--- config.mk ---
export PLATFORM = asap7
export DESIGN_NAME = stream_rr_merger
export DESIGN_NICKNAME = d
export VERILOG_FILES = /design/src/rtl/stream_rr_merger_pkg.sv /design/src/rtl/rr_priority_pick.sv /design/src/rtl/stream_rr_merger.sv
export SDC_FILE = /design/constraint.sdc
export NUM_CORES = 1
export LEC_CHECK = 0
export BUFFER_PORTS_ARGS = -buffer_cell BUFx3_ASAP7_75t_R
export CAP_MARGIN = 0
export CORE_MARGIN = 3
export CORE_UTILIZATION = 35
export CORNER = TC
export DETAILED_ROUTE_END_ITERATION = 10
export PLACE_DENSITY_LB_ADDON = 0.1
export SYNTH_ARGS = -nofsm -noshare
export SYNTH_HDL_FRONTEND = slang
export SYNTH_HIERARCHICAL = 1
export SYNTH_MINIMUM_KEEP_SIZE = 0
export SYNTH_SLANG_ARGS = --single-unit
--- constraint.sdc ---
# times in ps, capacitances in fF
create_clock -name BUS_CLK -period 510 [get_ports BUS_CLK]
set_clock_uncertainty 10 [all_clocks]
set_input_delay 25.5 -clock BUS_CLK [delete_from_list [all_inputs] [get_ports BUS_CLK]]
set_output_delay 25.5 -clock BUS_CLK [all_outputs]
set_load 0.5 [all_outputs]
--- src/rtl/stream_rr_merger_pkg.sv ---
// Shared definitions for stream_rr_merger: FSM state encoding, widths and a clog2 helper.
// The testbench imports this package too, so both sides agree on encodings.
package stream_rr_merger_pkg;

  localparam int DATA_W  = 32;
  localparam int GRANT_W = 4;

  typedef enum logic {
    IDLE = 1'b0,
    HOLD = 1'b1
  } state_e;

  // Ceiling log2; usable in parameter expressions.
  function automatic int clog2(input int value);
    int result;
    result = 0;
    for (int v = value - 1; v > 0; v = v >> 1) begin
      result++;
    end
    return result;
  endfunction

endpackage

--- src/rtl/rr_priority_pick.sv ---
// Rotating-priority encoder: returns the first set request after ptr, wrapping modulo N.
// The search covers ptr+1 .. ptr+N, so ptr itself has the lowest priority.
module rr_priority_pick #(
  parameter int N     = 4,
  parameter int IDX_W = 2
) (
  input  logic [N-1:0]     req,
  input  logic [IDX_W-1:0] ptr,
  output logic             hit,
  output logic [IDX_W-1:0] idx
);

  logic [IDX_W-1:0] cand;

  // NOTE: every output gets a default before the loop so no path leaves a latch.
  always_comb begin
    hit  = 1'b0;
    idx  = '0;
    cand = '0;
    for (int i = 1; i <= N; i++) begin
      cand = IDX_W'((int'(ptr) + i) % N);
      if (!hit && req[cand]) begin
        hit = 1'b1;
        idx = cand;
      end
    end
  end

endmodule

--- src/rtl/stream_rr_merger.sv ---
// Round-robin merger of NUM_SRC FWFT word streams into one registered FWFT output stream.
// Define STREAM_RR_MERGER_TAG_EN to overwrite the top ID_WIDTH output bits with the source index.
module stream_rr_merger
  import stream_rr_merger_pkg::*;
#(
  parameter int NUM_SRC   = 4,
  parameter int MAX_BURST = 16,
  parameter int ID_WIDTH  = 4
) (
  input  logic                      BUS_CLK,
  input  logic                      BUS_RST,
  input  logic [NUM_SRC-1:0]        SRC_EMPTY,
  input  logic [DATA_W*NUM_SRC-1:0] SRC_DATA,
  output logic [NUM_SRC-1:0]        SRC_READ,
  input  logic                      FIFO_READ_NEXT,
  output logic                      FIFO_EMPTY,
  output logic [DATA_W-1:0]         FIFO_DATA,
  output logic [GRANT_W-1:0]        GRANT_ID
);

  localparam int IDX_W = clog2(NUM_SRC);
  localparam int CNT_W = clog2(MAX_BURST + 1);
  localparam logic [CNT_W-1:0] BURST_LAST = CNT_W'(MAX_BURST);

`ifdef STREAM_RR_MERGER_TAG_EN
  localparam int TAG_BITS = ID_WIDTH;
`else
  localparam int TAG_BITS = 0;
`endif
  // Bits of the source word that survive; the rest carry the tag.
  localparam logic [DATA_W-1:0] KEEP_MASK = {DATA_W{1'b1}} >> TAG_BITS;

  state_e             state_q, state_d;
  logic [IDX_W-1:0]   ptr_q, ptr_d;
  logic [IDX_W-1:0]   grant_q, grant_d;
  logic [CNT_W-1:0]   cnt_q, cnt_d;
  logic               out_valid_q, out_valid_d;
  logic [DATA_W-1:0]  out_data_q, out_data_d;

  logic               pick_hit;
  logic [IDX_W-1:0]   pick_idx;
  logic               can_load;
  logic               grant_empty;
  logic               pop;
  logic [DATA_W-1:0]  src_word;
  logic [ID_WIDTH-1:0] tag;
  logic [DATA_W-1:0]  tag_word;
  logic [DATA_W-1:0]  load_word;

  rr_priority_pick #(
    .N     (NUM_SRC),
    .IDX_W (IDX_W)
  ) u_pick (
    .req (~SRC_EMPTY),
    .ptr (ptr_q),
    .hit (pick_hit),
    .idx (pick_idx)
  );

  assign grant_empty = SRC_EMPTY[grant_q];
  assign src_word    = SRC_DATA[DATA_W*grant_q +: DATA_W];
  assign tag         = ID_WIDTH'(grant_q);
  assign tag_word    = DATA_W'(tag) << (DATA_W - ID_WIDTH);
  assign load_word   = (src_word & KEEP_MASK) | (tag_word & ~KEEP_MASK);

  // The output register may be refilled in the same cycle it is drained.
  assign can_load = ~out_valid_q | FIFO_READ_NEXT;
  assign pop      = (state_q == HOLD) & ~grant_empty & can_load & ~BUS_RST;

  always_comb begin
    SRC_READ = '0;
    if (pop) begin
      SRC_READ[grant_q] = 1'b1;
    end
  end

  always_comb begin
    state_d = state_q;
    ptr_d   = ptr_q;
    grant_d = grant_q;
    cnt_d   = cnt_q;
    case (state_q)
      IDLE: begin
        if (pick_hit) begin
          grant_d = pick_idx;
          cnt_d   = '0;
          state_d = HOLD;
        end
      end
      HOLD: begin
        if (grant_empty) begin
          state_d = IDLE;
          ptr_d   = grant_q;
        end else if (pop) begin
          cnt_d = cnt_q + CNT_W'(1);
          if (cnt_d == BURST_LAST) begin
            state_d = IDLE;
            ptr_d   = grant_q;
          end
        end
      end
    endcase
  end

  always_comb begin
    out_valid_d = out_valid_q;
    out_data_d  = out_data_q;
    if (pop) begin
      out_valid_d = 1'b1;
      out_data_d  = load_word;
    end else if (FIFO_READ_NEXT) begin
      out_valid_d = 1'b0;
    end
  end

  // NOTE: state uses non-blocking assignments only; reset is synchronous and clears the held word.
  always_ff @(posedge BUS_CLK) begin
    if (BUS_RST) begin
      state_q     <= IDLE;
      ptr_q       <= IDX_W'(NUM_SRC - 1);
      grant_q     <= '0;
      cnt_q       <= '0;
      out_valid_q <= 1'b0;
      out_data_q  <= '0;
    end else begin
      state_q     <= state_d;
      ptr_q       <= ptr_d;
      grant_q     <= grant_d;
      cnt_q       <= cnt_d;
      out_valid_q <= out_valid_d;
      out_data_q  <= out_data_d;
    end
  end

  assign FIFO_EMPTY = ~out_valid_q;
  assign FIFO_DATA  = out_data_q;
  assign GRANT_ID   = GRANT_W'(grant_q);

endmodule

* Word-level counts from Yosys, hierarchy flattened
Index checks and enable logic that the tools add are counted.
** Operators by class
- $add $sub $neg :: 5
- Order comparisons :: 6
- Equal/unequal tests :: 4
- Shifts and indexed selects :: 1
- Mux-type cells :: 35
- Bitwise gates (word level) :: 9
- Reductions and logical operators :: 13
** Operator list (count)
- 128-bit by 8-bit indexed part select with 32-bit output :: 1
- 1-bit 2-to-1 mux :: 16
- 2-bit by 3-bit less-than comparator with 1-bit output (second input constant) :: 5
- 5-bit 2-to-1 mux :: 3
- 2-bit 2-to-1 mux :: 7
- 1-bit binary-select mux with 2-bit select :: 5
- 5-bit one-hot mux with 2 select lines :: 1
- 3-bit AND reduction :: 2
- 2-bit nonzero test :: 3
- 5-bit by 1-bit adder with 5-bit output (second input constant) :: 1
- 5-bit equality test (second input constant) :: 1
- 2-bit by 1-bit adder with 2-bit output (second input constant) :: 2
- 2-bit adder (second input constant) :: 2
- 1-bit logical AND :: 4
- 4-bit 2-to-1 mux :: 1
- 2-bit inequality test (second input constant) :: 2
- 1-bit NOT :: 4
- 4-bit NOT :: 1
- 1-bit AND :: 3
- 1-bit logical NOT :: 3
- 1-bit demux with 2-bit select :: 1
- 2-bit by 1-bit >= comparator with 1-bit output (second input constant) :: 1
- 2-bit by 1-bit inequality test with 1-bit output (second input constant) :: 1
- 1-bit one-hot mux with 2 select lines :: 1
- 2 further kinds :: 2
** Storage, ports and cells
- Bits in registers :: 43
- Word-level logic and storage cells :: 79

* Logic depth before layout (Yosys ltp)
- Depth in word-level cells :: 15
- Mapped depth :: 7

* Hierarchy
The synthesis kept the hierarchy.
** Modules (own cells, without submodules)
- stream_rr_merger :: instances 1, cells each 428, area each 47.166 µm², sequential area each 12.539 µm²
- rr_priority_pick :: instances 1, cells each 16, area each 1.298 µm², sequential area each 0.000 µm²

* Worst setup path after synthesis
Ideal clock, no wire load.
- Path kind :: register to register
- Start :: register grant_q[1]
- End :: register cnt_q[3]
- Setup time :: 21.5 ps
- Data arrival time :: 233.3 ps
- Required time :: 478.5 ps
- Setup slack :: 245.2 ps
- Cell stages (with the launch flop) :: 7
- Buffers on the path :: 1
- Cell sequence :: DFFHQNx1 > INVx2 > OA211x2 > OA21x2 > BUFx4f > AO21x1 > AOI221x1
** Between the ends
- Cells in the longest elaborated chain, start to end :: 8
** RTL lines
- start, declared :: line stream_rr_merger.sv:35 : logic [IDX_W-1:0] grant_q, grant_d;
- start signal, assigned :: line stream_rr_merger.sv:128 : grant_q <= grant_d;
- 1-bit binary-select mux with 2-bit select * :: line stream_rr_merger.sv:60 : assign grant_empty = SRC_EMPTY[grant_q];
- 1-bit 2-to-1 mux (implied by the code) * :: line stream_rr_merger.sv:60
- 1-bit NOT :: line stream_rr_merger.sv:68 : assign pop = (state_q == HOLD) & ~grant_empty & can_load & ~BUS_RST;
- 1-bit AND (3 in series) :: line stream_rr_merger.sv:68
- 2-bit by 1-bit inequality test with 1-bit output (no source line)
- 3-bit AND reduction (no source line) *
- end signal, assigned :: line stream_rr_merger.sv:129 : cnt_q <= cnt_d;
- end, declared :: line stream_rr_merger.sv:36 : logic [CNT_W-1:0] cnt_q, cnt_d;
Mark *: on every way between the ends. The rest lies on a longest branch, timed or not. The select of a mux whose other input is x is not followed.
A chain may end at the register's enable or synchronous reset.

* Worst setup path after layout
- Start :: register grant_q[0]
- End :: output port SRC_READ[0]
** Between the ends
- Cells in the longest elaborated chain, start to end :: 7
** RTL lines
- 1-bit binary-select mux with 2-bit select :: line stream_rr_merger.sv:60
- 1-bit 2-to-1 mux (implied by the code) :: line stream_rr_merger.sv:60
- 1-bit NOT :: line stream_rr_merger.sv:68
- 1-bit AND (3 in series) :: line stream_rr_merger.sv:68
- 4-bit 2-to-1 mux * :: line stream_rr_merger.sv:72 : if (pop) begin
- end, declared :: line stream_rr_merger.sv:14 : output logic [NUM_SRC-1:0] SRC_READ,
Marks and branches as above.

==> impl_metrics.json <==
{
  "cellPowerDensity_nw_per_um2": 4818,
  "outcome": "complete, no violations",
  "crit_buf_inv": 1,
  "p_leak_nw": 58.51,
  "crit_path_top_delay_cell": "DFFHQNx3",
  "synth_warnings": 33,
  "first_pass_iters": 3,
  "grt_overflow": 0,
  "cts_tree": "built",
  "clk_path_buf_depth": 2,
  "die_area_um2": 315.7,
  "cp-start-kind": "register",
  "die_h_um": 17.77,
  "cts.repair.resized": 0,
  "globalplace.congestion": 0.5161,
  "h-tree-depth": 2,
  "grt_pass1_wl_um": 2362,
  "drt_iter0_drc": 74,
  "layout_commonest_cell": "BUFx3",
  "finalCritPeriodShare_pct": 82.73,
  "yosysSeqAreaShare_pct": 25.87,
  "grt_max_degree": 54,
  "fin_crit_ps": 421.9,
  "hpwl_um": 1306,
  "synth_flop_cell": "DFFHQNx1",
  "nets": 732,
  "cp_top_family": "compound AO/OA/AOI/OAI gates",
  "final_cell_mix": "178 x BUFx3, 112 x INVx1, 72 x OA211x2, 70 x NAND2x1, 42 x DFFHQNx1",
  "avgSynthCellArea_um2": 0.1092,
  "maxSlewHeadroom_pct": 50.76,
  "area_delta_synth_final_pct": 33.36,
  "final-setup-viol-count": 0,
  "layout-drive-gt1-share_pct": 50.50,
  "maxSlewViolCount": 0,
  "async_flop_share_pct": 0,
  "cp.required_ps": 475,
  "grt_pass1_vias": 4172,
  "cp_max_fo": 41,
  "clock_sinks": 43,
  "path_clk_slew_ps": 27,
  "max_cap_violations": 0,
  "achievable-frequency_mhz": 2370,
  "cp_cell_sequence": "NAND2x1 -> OA211x2 -> OA21x2 -> AND3x1 -> BUFx3",
  "wl_per_cell_um": 2.352,
  "initial_core_util_pct": 36.47,
  "post-route-drc-count": 0,
  "die_x_um": 17.77,
  "postCtsSetupRepairBufs": 0,
  "cts_buffers": 5,
  "clk_latency_ps": 58,
  "syn_inst": 444,
  "vias": 4325,
  "synth_area_um2": 48.46,
  "hold_viol_final": 0,
  "synth_cell_types": 26,
  "insertedDiodeCount": 0,
  "ios": 176,
  "rsz0062_at_grt": "no",
  "vdd.ir_drop.worst_v": 0.001285,
  "worstMarginPinSlew_ps": 157.6,
  "grt_use_total_pct": 5.940,
  "holdCritPathClass": "input port to register",
  "arrival_ps": 386,
  "fin_setup_tns_ps": 0,
  "slowest_delay_ps": 116,
  "routed_via_density": 6.342,
  "fp-row-count": 42,
  "drt-total-wl_um": 1604,
  "whs_ps": 8.264,
  "clockRootBuffer": "BUFx4",
  "place.port_buffers": 173,
  "core-area_um2": 132.9,
  "drt.antenna.violating_nets": 0,
  "criticalPathCategory": "register to output pin",
  "cp-end-kind": "output pin",
  "yosys_register_bits": 43
}
## synth_stat cells, types with 5 or more instances
library cell / count / area share [%]
INVx1: 112 / 10
OA211x2: 72 / 17
NAND2x1: 70 / 13
DFFHQNx1: 43 / 26
OA21x2: 35 / 7.4
AOI211x1: 32 / 12
BUFx2: 22 / 3.3
AND3x1: 10 / 1.8
BUFx3: 8 / 1.4
OR3x1: 7 / 1.3
AO21x1: 6 / 1.1
OAI21x1: 5 / 1.2
## area by class of cell
cell class	count	area, um^2
clock buffers	7	0.8311
clock inverters	1	0.07290
fillers	758	68.25
inverters	114	5.030
multi-input cells	251	27.88
flip-flops and latches	43	12.57
well taps	84	2.449
tie cells	2	0.08748
repair buffers	180	15.72
## through the flow
step | util [%] | total power [mW] | worst slack [ps] | instance area, um^2 | instances
2_1_floorplan | - | 0.2130 | 245.2 | 48.51 | 445
3_3_place_gp | 47.85 | 0.2528 | 142.9 | 63.58 | 672
3_5_place_dp | 47.85 | 0.2535 | 137.6 | 63.58 | 672
4_1_cts | 48.64 | 0.3148 | 80.73 | 64.63 | 682
5_1_grt | 48.64 | 0.3241 | 69.65 | 64.63 | 682
6_report | 48.64 | 0.3114 | 88.06 | 64.63 | 682
## worst reg2reg max path: cells and delay by family (launching register included)
kind	cells	stage delay (ps)
AOI/OAI and AO/OA	4	212
buffers and inverters	2	101
DFF	1	60
## per-layer routing
layer / routed length, um / share of wire, % / GRT usage, % / vias up
M3: 623 / 39 / 9.878 / 249
M4: 181 / 11 / 3.475 / 141
M2: 531 / 33 / 10.81 / 2164
M1: - / - / - / 1771
M5: 268 / 17 / 5.595 / 0
M7: 0 / 0 / 0 / -
M6: 0 / 0 / 0 / 0
## repair_timing
item                                    CTS  global route
hold buffers                              2             0
endpoints found under the setup margin    0             0
hold endpoints to repair                  1             0
## power by group
group          leakage, nW  internal [mW]  switching, mW
Sequential            9.65          0.113        0.00896
Combinational         47.7         0.0712         0.0545
Clock                 1.12         0.0304         0.0332
## flip-flops by register name (all words and copies together), names as in the netlist
signal and flops:
out_valid_q 1, ptr_q 2, FIFO_DATA 32, state_q 1
cnt_q 5, grant_q 2
## worst paths after layout
kind,start,endpoint,slack [ps],cells after the start
hold reg to reg,FIFO_DATA[0]$_SDFFE_PP0P_,FIFO_DATA[0]$_SDFFE_PP0P_,47,1
setup / recovery,grant_q[0]$_SDFFE_PP0P_,SRC_READ[0],88,5
hold / removal,BUS_RST,FIFO_DATA[16]$_SDFFE_PP0P_,8,2
setup reg to reg,grant_q[1]$_SDFFE_PP0P_,cnt_q[2]$_SDFFE_PP0P_,124,6
## kinds of logic (layout without fill, tap and decap cells)
logic type             after synthesis  in the layout  share of synthesized area (%)
AO/OA/AOI/OAI                      156            156                          40.16
buffers and inverters              149            302                          16.52
AND/OR/NAND/NOR                     95             95                          17.36
flip-flops                          43             43                          25.87
other                                1              2                        0.09025
Note: power is estimated with default switching activity, not from simulation.
